File: src/rtl/bcd_mul_seq_pkg.sv
// bcd_pkg: shared definitions for the sequential BCD multiplier.
//   BCD_DIGIT_W  - bits per packed BCD digit
//   BCD_NINE     - largest legal BCD digit value
//   state_t      - controller states S_IDLE / S_ADD / S_DONE (2-bit encoding)
//   is_bcd_digit - returns 1 when a nibble holds a legal decimal digit
package bcd_pkg;

    localparam int         BCD_DIGIT_W = 4;
    localparam logic [3:0] BCD_NINE    = 4'd9;

    typedef enum logic [1:0] {
        S_IDLE = 2'd0,
        S_ADD  = 2'd1,
        S_DONE = 2'd2
    } state_t;

    function automatic logic is_bcd_digit(input logic [3:0] d);
        return (d <= BCD_NINE);
    endfunction

endpackage

File: src/rtl/bcd_mul_seq_if.sv
// bcd_mul_seq_if: launch/operand/result bundle between the calculator
// controller (master) and the BCD multiplier (slave).
//   start   - one-cycle launch pulse (master -> slave)
//   a_bcd   - multiplicand, packed BCD, digit 0 in [3:0]
//   b_bcd   - multiplier, packed BCD
//   product - packed BCD product, 2*DIGITS digits
//   busy    - multiplier is not idle
//   done    - one-cycle pulse, product valid
//   invalid - an operand of the last accepted start held a digit > 9
interface bcd_mul_seq_if #(
    parameter int DIGITS = 2
);
    logic                  start;
    logic [4*DIGITS-1:0]   a_bcd;
    logic [4*DIGITS-1:0]   b_bcd;
    logic [8*DIGITS-1:0]   product;
    logic                  busy;
    logic                  done;
    logic                  invalid;

    modport master (
        output start, a_bcd, b_bcd,
        input  product, busy, done, invalid
    );

    modport slave (
        input  start, a_bcd, b_bcd,
        output product, busy, done, invalid
    );
endinterface

File: src/rtl/bcd_mul_seq_digit_add.sv
// bcd_digit_add: one decimal digit of a BCD ripple adder.
//   a, b - BCD digits (0..9)
//   cin  - carry from the next lower digit
//   s    - BCD sum digit
//   cout - decimal carry to the next higher digit
module bcd_digit_add
    import bcd_pkg::*;
(
    input  logic [3:0] a,
    input  logic [3:0] b,
    input  logic       cin,
    output logic [3:0] s,
    output logic       cout
);

    logic [4:0] binSum;

    always_comb begin
        binSum = {1'b0, a} + {1'b0, b} + {4'b0000, cin};
        if (binSum > {1'b0, BCD_NINE}) begin
            // Skip the six unused codes 10..15; the 4-bit wrap drops the 16.
            s    = binSum[3:0] + 4'd6;
            cout = 1'b1;
        end else begin
            s    = binSum[3:0];
            cout = 1'b0;
        end
    end

endmodule

File: src/rtl/bcd_mul_seq.sv
// bcd_mul_seq: sequential BCD multiplier by repeated addition.
//   clk  - system clock, rising edge
//   rst  - synchronous active-low reset
//   bus  - bcd_mul_seq_if.slave (start, a_bcd, b_bcd in; product, busy,
//          done, invalid out)
// A start in S_IDLE latches the operands; S_ADD adds the multiplicand into
// the accumulator once per cycle while counting the multiplier down to 0.
// Build option: define BCD_MUL_SWAP_EN to count down the smaller operand
// instead of always the multiplier (same products, shorter latency).
module bcd_mul_seq
    import bcd_pkg::*;
#(
    parameter int DIGITS = 2
) (
    input  logic          clk,
    input  logic          rst,
    bcd_mul_seq_if.slave  bus
);

    localparam int OPW  = BCD_DIGIT_W * DIGITS;
    localparam int PW   = 2 * OPW;
    localparam int NACC = 2 * DIGITS;
    localparam logic [OPW-1:0] CNT_ONE = OPW'(1);

    state_t          stateReg,   stateNext;
    logic [PW-1:0]   accReg,     accNext;
    logic [OPW-1:0]  cntReg,     cntNext;
    logic [OPW-1:0]  opaReg,     opaNext;
    logic [PW-1:0]   productReg, productNext;
    logic            invalidReg, invalidNext;

    logic [PW-1:0]   opaExt;
    logic [PW-1:0]   accSum;
    logic [OPW-1:0]  cntDec;
    logic [DIGITS-1:0] digitOk;
    logic            opsValid;
    logic [OPW-1:0]  loadOpa;
    logic [OPW-1:0]  loadCnt;

    assign opaExt = {{OPW{1'b0}}, opaReg};

    // Accumulator adder: each stage reads the previous stage's carry by
    // name so every carry is its own net.
    for (genvar gi = 0; gi < NACC; gi++) begin : genAdd
        logic cin;
        logic cout;
        if (gi == 0) begin : genFirst
            assign cin = 1'b0;
        end else begin : genRest
            assign cin = genAdd[gi-1].cout;
        end
        bcd_digit_add uAdd (
            .a    (accReg[gi*BCD_DIGIT_W +: BCD_DIGIT_W]),
            .b    (opaExt[gi*BCD_DIGIT_W +: BCD_DIGIT_W]),
            .cin  (cin),
            .s    (accSum[gi*BCD_DIGIT_W +: BCD_DIGIT_W]),
            .cout (cout)
        );
    end

    // Counter decrement: a borrow into a 0 digit yields 9 and keeps borrowing.
    for (genvar gi = 0; gi < DIGITS; gi++) begin : genDec
        logic       bin;
        logic       bout;
        logic [3:0] digit;
        if (gi == 0) begin : genFirst
            assign bin = 1'b1;
        end else begin : genRest
            assign bin = genDec[gi-1].bout;
        end
        assign digit = cntReg[gi*BCD_DIGIT_W +: BCD_DIGIT_W];
        always_comb begin
            bout = 1'b0;
            cntDec[gi*BCD_DIGIT_W +: BCD_DIGIT_W] = digit;
            if (bin) begin
                if (digit == 4'd0) begin
                    cntDec[gi*BCD_DIGIT_W +: BCD_DIGIT_W] = BCD_NINE;
                    bout = 1'b1;
                end else begin
                    cntDec[gi*BCD_DIGIT_W +: BCD_DIGIT_W] = digit - 4'd1;
                end
            end
        end
    end

    // The top carry and top borrow can never fire (no overflow; the
    // counter is never decremented from 0), so they are dropped here.
    logic unusedTopChain;
    assign unusedTopChain = genAdd[NACC-1].cout ^ genDec[DIGITS-1].bout;

    for (genvar gi = 0; gi < DIGITS; gi++) begin : genValid
        assign digitOk[gi] = is_bcd_digit(bus.a_bcd[gi*BCD_DIGIT_W +: BCD_DIGIT_W])
                           && is_bcd_digit(bus.b_bcd[gi*BCD_DIGIT_W +: BCD_DIGIT_W]);
    end
    assign opsValid = &digitOk;

`ifdef BCD_MUL_SWAP_EN
    // Packed BCD compares like decimal, so a plain unsigned compare works.
    always_comb begin
        if (bus.a_bcd < bus.b_bcd) begin
            loadOpa = bus.b_bcd;
            loadCnt = bus.a_bcd;
        end else begin
            loadOpa = bus.a_bcd;
            loadCnt = bus.b_bcd;
        end
    end
`else
    assign loadOpa = bus.a_bcd;
    assign loadCnt = bus.b_bcd;
`endif

    always_ff @(posedge clk) begin
        if (!rst) begin
            stateReg   <= S_IDLE;
            accReg     <= '0;
            cntReg     <= '0;
            opaReg     <= '0;
            productReg <= '0;
            invalidReg <= 1'b0;
        end else begin
            stateReg   <= stateNext;
            accReg     <= accNext;
            cntReg     <= cntNext;
            opaReg     <= opaNext;
            productReg <= productNext;
            invalidReg <= invalidNext;
        end
    end

    always_comb begin
        stateNext   = stateReg;
        accNext     = accReg;
        cntNext     = cntReg;
        opaNext     = opaReg;
        productNext = productReg;
        invalidNext = invalidReg;
        case (stateReg)
            S_IDLE: begin
                if (bus.start) begin
                    accNext     = '0;
                    productNext = '0;
                    invalidNext = 1'b0;
                    opaNext     = loadOpa;
                    cntNext     = loadCnt;
                    if (!opsValid) begin
                        invalidNext = 1'b1;
                        stateNext   = S_DONE;
                    end else if (bus.a_bcd == '0 || bus.b_bcd == '0) begin
                        stateNext   = S_DONE;
                    end else begin
                        stateNext   = S_ADD;
                    end
                end
            end
            S_ADD: begin
                accNext = accSum;
                cntNext = cntDec;
                if (cntReg == CNT_ONE) begin
                    // Last addition: publish the finished sum as we enter S_DONE.
                    productNext = accSum;
                    stateNext   = S_DONE;
                end
            end
            S_DONE: begin
                stateNext = S_IDLE;
            end
            default: begin
                stateNext = S_IDLE;
            end
        endcase
    end

    assign bus.product = productReg;
    assign bus.busy    = (stateReg != S_IDLE);
    assign bus.done    = (stateReg == S_DONE);
    assign bus.invalid = invalidReg;

endmodule

File: src/flat_wrapper.sv
// flat-port wrapper written by rule: the top's interface ports become plain ports
module bcd_mul_seq_flat import bcd_pkg::*;
#(
    parameter int DIGITS = 2
)
  (clk, rst, bus_start, bus_a_bcd, bus_b_bcd, bus_product, bus_busy, bus_done, bus_invalid);
  bcd_mul_seq_if #(.DIGITS(DIGITS)) bus_i ();
  input  logic clk;
  input  logic rst;
  input wire logic [$bits(bus_i.start)-1:0] bus_start;
  input wire logic [$bits(bus_i.a_bcd)-1:0] bus_a_bcd;
  input wire logic [$bits(bus_i.b_bcd)-1:0] bus_b_bcd;
  output wire logic [$bits(bus_i.product)-1:0] bus_product;
  output wire logic [$bits(bus_i.busy)-1:0] bus_busy;
  output wire logic [$bits(bus_i.done)-1:0] bus_done;
  output wire logic [$bits(bus_i.invalid)-1:0] bus_invalid;
  assign bus_i.start = bus_start;
  assign bus_i.a_bcd = bus_a_bcd;
  assign bus_i.b_bcd = bus_b_bcd;
  assign bus_product = bus_i.product;
  assign bus_busy = bus_i.busy;
  assign bus_done = bus_i.done;
  assign bus_invalid = bus_i.invalid;
  bcd_mul_seq #(.DIGITS(DIGITS)) u_core (.clk(clk), .rst(rst), .bus(bus_i));
endmodule
File: config.mk
export PLATFORM = ihp-sg13g2
export DESIGN_NAME = bcd_mul_seq_flat
export DESIGN_NICKNAME = d
export VERILOG_FILES = /design/src/rtl/bcd_mul_seq_pkg.sv /design/src/rtl/bcd_mul_seq_if.sv /design/src/rtl/bcd_mul_seq_digit_add.sv /design/src/rtl/bcd_mul_seq.sv /design/src/flat_wrapper.sv
export SDC_FILE = /design/constraint.sdc
export NUM_CORES = 1
export LEC_CHECK = 0
export BUFFER_PORTS_ARGS = -buffer_cell sg13g2_buf_2
export CAP_MARGIN = 20
export CORE_ASPECT_RATIO = 2
export CORE_MARGIN = 20
export CORE_UTILIZATION = 35
export CTS_CLUSTER_DIAMETER = 40
export DETAILED_ROUTE_END_ITERATION = 8
export PLACE_DENSITY = 0.6
export RECOVER_POWER = 25
export SLEW_MARGIN = 20
export SYNTH_ARGS = -nofsm -noshare
export SYNTH_HDL_FRONTEND = slang
export SYNTH_SLANG_ARGS = --single-unit
File: constraint.sdc
create_clock -name clk -period 6 [get_ports clk]
set_input_delay 1.2 -clock clk [delete_from_list [all_inputs] [get_ports clk]]
set_output_delay 1.2 -clock clk [all_outputs]
set_load 0.05 [all_outputs]
==> results_dict.tcl, run 1 <==
set metrics [dict create \
    tns_ps 0 \
    cp-startpoint "u_core.accReg[1]" \
    slowest_delay_ps 400 \
    cts.sinks 51 \
    place_congestion 0.490 \
    htreeDepth 3 \
    area_growth_pct 10.4 \
    critical_path.max_fanout 8 \
    start_util_pct 36.0 \
    cts_root_buf "buf_8" \
    crit_required_ps 6040 \
    r2r_slack_ps 3390 \
    worst_hold_path.endpoint "u_core.bus.product[14]" \
    cp_top_family "simple AND/OR/NAND/NOR gates" \
    synth_top_area_cell "dfrbpq_1" \
    drt_iter0_drc 308 \
    n_tap_cell 0 \
    antenna_found_initial 0 \
    cts.clk_slew.worst_paths_ps 30 \
    powerDensity_mw_per_mm2 102 \
    synth_area_leaders "dfrbpq_1, o21ai_1, a21oi_1, nand2_1, nor2_1" \
    drc_errors 0 \
    crit_slowest_cell "a221oi_1" \
    path_class "register to register" \
    finClkSkew_ps 4.72 \
    period_share_pct 43.5 \
    peakVddDrop_mv 0.543 \
    row_count 51 \
    critical_path.cell_chain "buf_1, xnor2_1, nand3b_1, nand3_1, a221oi_1, buf_1, a22oi_1, or4_1, and3_1, o21ai_1, a21oi_1, or3_1, o21ai_1" \
    cts_made_buffers 9 \
    cap_viol_max_count 0 \
    hold_path.class "register to register" \
    synth.top_cell.area_share_pct 36.6 \
    synth_warnings 1 \
    holdWs_ps 288 \
    clkLatencyLatePin_ps 180 \
    avgRoutedWirePerCell_um 25.5 \
    cp-start-kind "register" \
    post_cts_resized 0 \
    cts_setup_buffers 0 \
    maxSlewHeadroom_pct 84.1 \
    clock_path_buffers 2 \
    fin_crit_ps 2610 \
    p_leak_nw 729 \
    holdBufCountCts 0 \
    core_area_mm2 0.0190 \
    die-width_um 139 \
    syn_area_per_cell_um2 13.6 \
    worstSetupEndpointType "register" \
    fmax_ghz 0.383 \
    io_buffers 37 \
    vias 3752 \
    drv_fanout 0 \
    vias_per_cell 6.35 \
    cts_tree "built" \
    postRouteAntennaNets 0 \
    final-setup-viol-count 0 \
    r2r-end "u_core.bus.product[10]" \
    grt_pass1_vias 3685 \
    n_antenna_cell 0 \
    grt_setup_unrepaired "false" \
    first_pass_iters 4 \
    die-area_mm2 0.0330 \
    fin_nets 607 \
    synthesis.instances 502 \
    r2r_cells 13 \
    grt_pass1_wl_mm 23.9 \
    hold_viol_final 0 \
    grtUsageTotal_pct 6.45 \
    ys_types 34 \
    wirelength_mm 15.1 \
    netlist_area_mm2 0.00683 \
    status "finished clean" \
    grt_max_degree 9 \
    final_layout_size_suffix_gt1_share_pct 6.09 \
    crit-reg2reg-launch "u_core.accReg[1]" \
    synthFlopType "dfrbpq_1" \
    synth_seq_cells 51 \
    ys_seq_area_share_pct 36.6 \
    min_path_cells 2 \
    cp.arrival_ps 2650 \
    path_buf_inv 2 \
    finalMaxSlewViolations 0 \
    die_height_um 238 \
    dp_hpwl_mm 12.2 \
    worstMarginPinSlew_ps 399 \
    hp-start "u_core.bus.product[14]" \
    io_pins 38 \
    grt_overflow 0 \
]
-- how the worst max path moves through the flow --
stage	to	slack, ps	cells past startpoint
floorplan	u_core.bus.product[0]	4020	7
global placement	u_core.bus.product[14]	3520	13
detailed placement	u_core.bus.product[10]	3430	13
CTS	u_core.bus.product[10]	3400	13
global route	u_core.bus.product[10]	3170	13
finish	u_core.bus.product[10]	3390	13
-- metrics by stage --
stage | total power, mW | setup WS [ps] | instances | util [%] | area [um^2]
finish | 0.771 | 3390 | 591 | 39.7 | 7540
floorplan | 0.548 | 4020 | 552 | - | 7190
global placement | 0.571 | 3520 | 577 | 38.6 | 7320
detailed placement | 0.572 | 3430 | 577 | 38.6 | 7320
global route | 0.805 | 3170 | 591 | 39.7 | 7540
CTS | 0.780 | 3400 | 591 | 39.9 | 7560
-- logic make-up after synthesis --
group           count (synthesis)  share of synthesized area [%]
compound gates                126                           18.3
xor+xnor                       15                           3.19
buf+inv                        66                           8.19
flops                          51                           36.6
mux                            10                           2.66
other cells                     1                          0.106
simple gates                  233                           31.0
-- placed cells by master, fill, tap and decap left out, types with 7 or more instances in the layout --
master / n
a21oi_1: 42
a221oi_1: 8
a22oi_1: 20
and2_1: 24
and3_1: 11
buf_1: 51
buf_2: 21
buf_8: 9
dfrbpq_1: 51
inv_1: 24
mux2_1: 10
nand2_1: 49
nand2b_1: 7
nand3_1: 28
nand4_1: 8
nor2_1: 48
nor2b_1: 8
nor3_1: 16
nor4_1: 8
o21ai_1: 49
tiehi: 51
xnor2_1: 13
-- worst reg2reg max path, stage delays in order (launching register included) --
cell and delay, ps:
dfrbpq_1 230, buf_1 170, xnor2_1 140, nand3b_1 110, nand3_1 200, a221oi_1 400, buf_1 230, a22oi_1 120
or4_1 250, and3_1 150, o21ai_1 140, a21oi_1 90, or3_1 160, o21ai_1 90
-- cells in the mapped netlist, types with 5 or more instances --
cell type and count:
nor2b_1 8, nor4_1 8, or4_1 5, xnor2_1 13, and3_1 11, a21o_1 6, nand3_1 28, and2_1 24
buf_1 36, nand2b_1 7, inv_1 19, a221oi_1 8, nand4_1 8, or2_1 5, a22oi_1 20, nor3_1 16
mux2_1 10, nor2_1 48, nand2_1 49, buf_8 5, or3_1 5, o21ai_1 49, a21oi_1 42, dfrbpq_1 51
-- state kept, by name (all words and copies together) (netlist names) --
name and count:
u_core.accReg 16, u_core.bus.product 16, u_core.cntReg 8, u_core.opaReg 8
u_core.stateReg 2, u_core.bus.invalid 1
-- where the power goes --
group / internal, mW / switching [mW]
logic: 0.0310 / 0.0581
clock network: 0.113 / 0.0901
registers: 0.472 / 0.00665
-- area by class of cell --
class / instances / area (um^2)
clock buffers: 9 / 212
clock inverters: 5 / 27.2
fillers: 1270 / 11400
inverters: 19 / 103
multi-input cells: 384 / 3760
flip-flops and latches: 51 / 2500
tie cells: 51 / 370
repair buffers: 72 / 561
-- metal layers --
| metal | part of all wire [%] | track usage, % | vias up | routed length, um |
|---|---|---|---|---|
| Metal4 | 6.0 | 0.187 | 0 | 907 |
| Metal1 | - | - | 1923 | - |
| Metal5 | 0 | 0 | - | 0 |
| Metal2 | 56 | 18.8 | 1716 | 8410 |
| Metal3 | 38 | 8.31 | 113 | 5770 |
No activity file was read; power rests on OpenSTA's default activity.
==> run 2: changes to the inputs <==
Clock period 6 ns to 2.6 ns, I/O delays scaled along.
==> run 2 against run 1 <==
  * Register-to-register slack worse by 3200 ps
  * Flip-flop and latch count stayed put
  * Critical path depth is 1 lower
  * Core utilization hardly changed
  * Die area stayed put
  * Critical endpoint is now u_core.bus.product[13]
==> results_dict.tcl, run 2 (synthesis gave the netlist of run 1 again) <==
set metrics [dict create \
    post_cts_resized 0 \
    n_tap_cell 0 \
    finalMaxSlewViolations 0 \
    cts.clk_slew.worst_paths_ps 30 \
    crit-reg2reg-launch "u_core.opaReg[1]" \
    cts_made_buffers 9 \
    maxSlewHeadroom_pct 84.4 \
    final_cell_mix "buf_1, dfrbpq_1, tiehi, nand2_1, o21ai_1" \
    hold_viol_final 0 \
    final-setup-viol-count 0 \
    finClkSkew_ps 3.57 \
    antenna_found_initial 0 \
    r2r_slack_ps 190 \
    wirelength_mm 15.2 \
    combPwrFrac_pct 11.6 \
    critical_path.max_fanout 8 \
    area_growth_pct 10.4 \
    worstMarginPinSlew_ps 390 \
    cts_tree "built" \
    holdBufCountCts 0 \
    fmax_ghz 0.415 \
    io_buffers 37 \
    htreeDepth 3 \
    path_class "register to register" \
    vias_per_cell 6.47 \
    share_seq_of_total_power_pct 62.0 \
    die_height_um 238 \
    grt_overflow 0 \
    start_util_pct 36.0 \
    row_count 51 \
    n_antenna_cell 0 \
    p_sw_share_pct 20.2 \
    final_layout_size_suffix_gt1_share_pct 5.91 \
    vias 3832 \
    min_path_cells 2 \
    core_area_mm2 0.0190 \
    grt_pass1_vias 3688 \
    place_congestion 0.496 \
    p_sw_mw 0.361 \
    cts.sinks 51 \
    worst_hold_path.endpoint "u_core.bus.product[13]" \
    cts_root_buf "buf_8" \
    fill_cells 1257 \
    period_share_pct 92.6 \
    worstSetupEndpointType "register" \
    path_common_cell "o21ai_1" \
    hold_path.class "register to register" \
    postRouteAntennaNets 0 \
    die-area_mm2 0.0330 \
    clkLatencyLatePin_ps 180 \
    drv_fanout 0 \
    crit_required_ps 2660 \
    grt_setup_unrepaired "false" \
    io_pins 38 \
    grt_pass1_wl_mm 24.2 \
    final_util_pct 39.8 \
    r2r_cells 12 \
    clock_path_buffers 2 \
    p_leak_nw 729 \
    first_pass_iters 5 \
    clockPowerShare_pct 26.5 \
    tns_ps 0 \
    r2r-end "u_core.bus.product[13]" \
    grt_max_degree 9 \
    die-width_um 139 \
    powerDensity_mw_per_mm2 236 \
    cp-start-kind "register" \
    grtUsageTotal_pct 6.53 \
    avgRoutedWirePerCell_um 25.7 \
    critical_path.cell_chain "nor2_1, o21ai_1, a221oi_1, o21ai_1, buf_1, and3_1, nor4_2, nand3_1, a21oi_2, a21oi_1, a221oi_1, o21ai_1" \
    cts_setup_buffers 0 \
    cp.arrival_ps 2460 \
    crit_slowest_cell "nand3_1" \
    fin_crit_ps 2410 \
    dp_hpwl_mm 12.4 \
    slowest_delay_ps 360 \
    peakVddDrop_mv 2.65 \
    final_common_cell "buf_1" \
    drc_errors 0 \
    cap_viol_max_count 0 \
    drt_iter0_drc 297 \
    status "finished clean" \
    hp-start "u_core.bus.product[13]" \
    fin_nets 608 \
    p_int_mw 1.42 \
]
[run 2: cell count changes in the layout (fill, tap and decap cells not counted)]
cell / change
buf_1: +2
buf_2: -1
[run 2: worst max-delay path, delay by kind of cell, from the launching register on]
kind / cells / cell delay, ps
DFF: 1 / 230
and+or+nand+nor: 4 / 810
buffers and inverters: 1 / 170
AOI/OAI and AO/OA: 7 / 1060
[run 2: power groups by stage]
stage / Sequential (mW) / Combinational [mW] / Clock (mW)
after floorplan: 1.11 / 0.155 / 0
after global placement: 1.11 / 0.201 / 0
after detailed placement: 1.12 / 0.204 / 0
after CTS: 1.10 / 0.205 / 0.488
after global routing: 1.11 / 0.230 / 0.516
final: 1.10 / 0.206 / 0.472
[run 2: final cells by class]
cell class,count,area (um^2),share of cell area (%)
Clock buffer,9,212,2.82
Multi-Input combinational cell,384,3760,49.9
Sequential cell,51,2500,33.1
Timing Repair Buffer,73,566,7.51
Clock inverter,5,27.2,0.361
Tie cell,51,370,4.91
Inverter,19,103,1.37
[run 2: per-layer routing]
metal,up-vias,global-route usage (%),wire length (um)
Metal5,-,0,0
Metal4,0,0.101,1050
Metal3,151,8.37,5890
Metal2,1766,19.2,8290
Metal1,1915,-,-
[run 2: worst max-delay path by stage]
stage | end | slack [ps] | startpoint
2_1_floorplan | u_core.bus.product[10] | 680 | u_core.opaReg[1]
3_3_place_gp | u_core.bus.product[14] | 340 | u_core.opaReg[1]
3_5_place_dp | u_core.bus.product[14] | 250 | u_core.opaReg[1]
4_1_cts | u_core.bus.product[14] | 240 | u_core.opaReg[1]
5_1_grt | u_core.bus.product[14] | 30 | u_core.opaReg[0]
6_report | u_core.bus.product[13] | 190 | u_core.opaReg[1]
[run 2: stage by stage]
stage | hold slack (ps) | std cells | power (mW) | instance area [um^2] | setup WS [ps]
CTS | 295 | 592 | 1.80 | 7570 | 239
global route | 319 | 592 | 1.85 | 7540 | 33.9
finish | 287 | 592 | 1.78 | 7540 | 193
floorplan | 291 | 552 | 1.26 | 7190 | 677
detailed placement | 286 | 578 | 1.32 | 7330 | 252
global placement | 279 | 578 | 1.32 | 7330 | 338
==> run 3: changes to the inputs <==
Settings changed: ABC_AREA set to 1, CORE_MARGIN 20 to unset, PLACE_DENSITY 0.6 to 0.61.
==> run 3 against run 2 <==
  * Maximum frequency up 5.9%
  * Core utilization up 1.6 points
  * Routed wire length down 38%
  * Highest routed layer unchanged
  * Worst hold slack improved by 5.4 ps
==> results_dict.tcl, run 3 <==
set metrics [dict create \
    critical_path.max_fanout 5 \
    peakVddDrop_mv 2.07 \
    antenna_found_initial 0 \
    die_height_um 207 \
    final_common_cell "a21oi_1" \
    clkLatencyLatePin_ps 180 \
    synth_warnings 1 \
    cts.clk_slew.worst_paths_ps 30 \
    multi_input_area_mm2 0.00225 \
    p_leak_nw 544 \
    synth_top_area_cell "dfrbpq_1" \
    n_tap_cell 0 \
    n_antenna_cell 0 \
    drc_errors 0 \
    synth_commonest_cells "a21oi_1, nand2_1, dfrbpq_1, o21ai_1, inv_1" \
    cts.sinks 51 \
    ys_seq_area_share_pct 48.4 \
    cts_made_buffers 9 \
    cp.arrival_ps 2320 \
    path_class "register to register" \
    io_pins 38 \
    fin_nets 473 \
    setup_ws_ps 327 \
    postRouteAntennaNets 0 \
    io_buffers 37 \
    clock_path_buffers 2 \
    grt_pass1_vias 2506 \
    fmax_ghz 0.440 \
    wirelength_mm 9.43 \
    grt_pass1_wl_mm 15.0 \
    final-setup-viol-count 0 \
    hold_path.class "register to register" \
    avgRoutedWirePerCell_um 20.6 \
    synth_seq_cells 51 \
    vias 2465 \
    finalMaxSlewViolations 0 \
    vias_per_cell 5.39 \
    fin_crit_ps 2270 \
    synthFlopType "dfrbpq_1" \
    period_share_pct 87.4 \
    first_pass_iters 4 \
    cp-start-kind "register" \
    grt_setup_unrepaired "false" \
    final_cell_mix "a21oi_1, nand2_1, dfrbpq_1, tiehi, o21ai_1" \
    finClkSkew_ps 3.24 \
    synth_area_leaders "dfrbpq_1, a21oi_1, o21ai_1, nand2_1, inv_1" \
    synthesis.instances 350 \
    netlist_area_mm2 0.00516 \
    status "finished clean" \
    place_congestion 0.482 \
    grt_max_degree 9 \
    post_cts_resized 0 \
    grt_overflow 0 \
    die-width_um 121 \
    ys_types 24 \
    grtUsageTotal_pct 5.41 \
    final_util_pct 41.3 \
    cts_tree "built" \
    worstSetupEndpointType "register" \
    fill_cells 978 \
    final_layout_size_suffix_gt1_share_pct 10.3 \
    drv_fanout 0 \
    synth.top_cell.area_share_pct 48.4 \
    cap_viol_max_count 0 \
    ff_latch_area_mm2 0.00250 \
    tns_ps 0 \
    hold_viol_final 0 \
    core_area_mm2 0.0145 \
    cts_setup_buffers 0 \
    r2r_slack_ps 330 \
    row_count 45 \
    holdBufCountCts 0 \
    start_util_pct 35.5 \
    htreeDepth 3 \
    area_growth_pct 16.4 \
    drt_iter0_drc 86 \
    yosys.cell_count.top_type "a21oi_1" \
    maxSlewHeadroom_pct 87.2 \
    syn_area_per_cell_um2 14.7 \
    die-area_mm2 0.0250 \
    cts_root_buf "buf_8" \
    crit_required_ps 2650 \
    powerDensity_mw_per_mm2 300 \
    dp_hpwl_mm 7.58 \
    dp_slack_ps 349 \
    worstMarginPinSlew_ps 320 \
]
run 3: area by class of cell:
| cell class | instances | share of cell area [%] |
|---|---|---|
| Clock buffer | 9 | 3.53 |
| Clock inverter | 5 | 0.453 |
| Inverter | 37 | 3.38 |
| Multi-Input combinational cell | 248 | 37.5 |
| Sequential cell | 51 | 41.6 |
| Tie cell | 51 | 6.16 |
| Timing Repair Buffer | 56 | 7.37 |
run 3: path summary, 6_finish.rpt:
kind | from | end | depth (start not counted)
worst max register to register | u_core.accReg[0] | u_core.bus.product[15] | 26
worst min-delay path | u_core.bus.product[0] | u_core.bus.product[0] | 2
worst min register to register | u_core.bus.product[0] | u_core.bus.product[0] | 2
worst max-delay path | u_core.accReg[0] | u_core.bus.product[15] | 26
run 3: routing by layer:
layer   global-route usage [%]  routed length, um  up-vias
Metal5                       0                  0        -
Metal4                       0                113        0
Metal3                    7.86               3780       23
Metal2                    14.4               5540     1072
Metal1                       -                  -     1370
run 3: kinds of logic after synthesis:
kind of cell,count (synthesis),share of synthesized area (%)
AOI/OAI and AO/OA,114,20.5
xor gates and xnor gates,14,3.94
buffers and inverters,50,7.80
DFF,51,48.4
other,1,0.141
and+or+nand+nor,120,19.2
run 3: worst max-delay path, cell delays in order, from the launching register on:
cell and delay, ps:
dfrbpq_1 200, nand2_2 80, o21ai_1 150, nand2_1 120
nand2_1 50, nand2_1 60, nand2_2 50, nand2_2 50
nand2_2 60, nand2_2 60, nand2_2 50, nand2_2 50
nand2_2 50, nand2_2 50, nand2_1 50, nand2_1 70
nand2_2 50, nand2_2 60, nand2_2 70, nand2_2 70
nand3_1 70, nand4_1 200, nor2_1 140, nand2_1 70
o21ai_1 50, nand2_1 90, a21oi_1 90
run 3: stage by stage:
stage	instances	cell area [um^2]	hold WS [ps]	power, mW
after floorplan	400	5520	277	1.30
after global placement	443	5800	289	1.35
after detailed placement	443	5800	288	1.36
after CTS	457	6040	297	1.82
after global routing	457	6010	312	1.86
final	457	6010	292	1.80
run 3: power by group:
| part | switching, mW | total [mW] | internal, mW |
|---|---|---|---|
| combinational | 0.145 | 0.204 | 0.0596 |
| sequential | 0.0194 | 1.14 | 1.12 |
| clock | 0.198 | 0.459 | 0.260 |
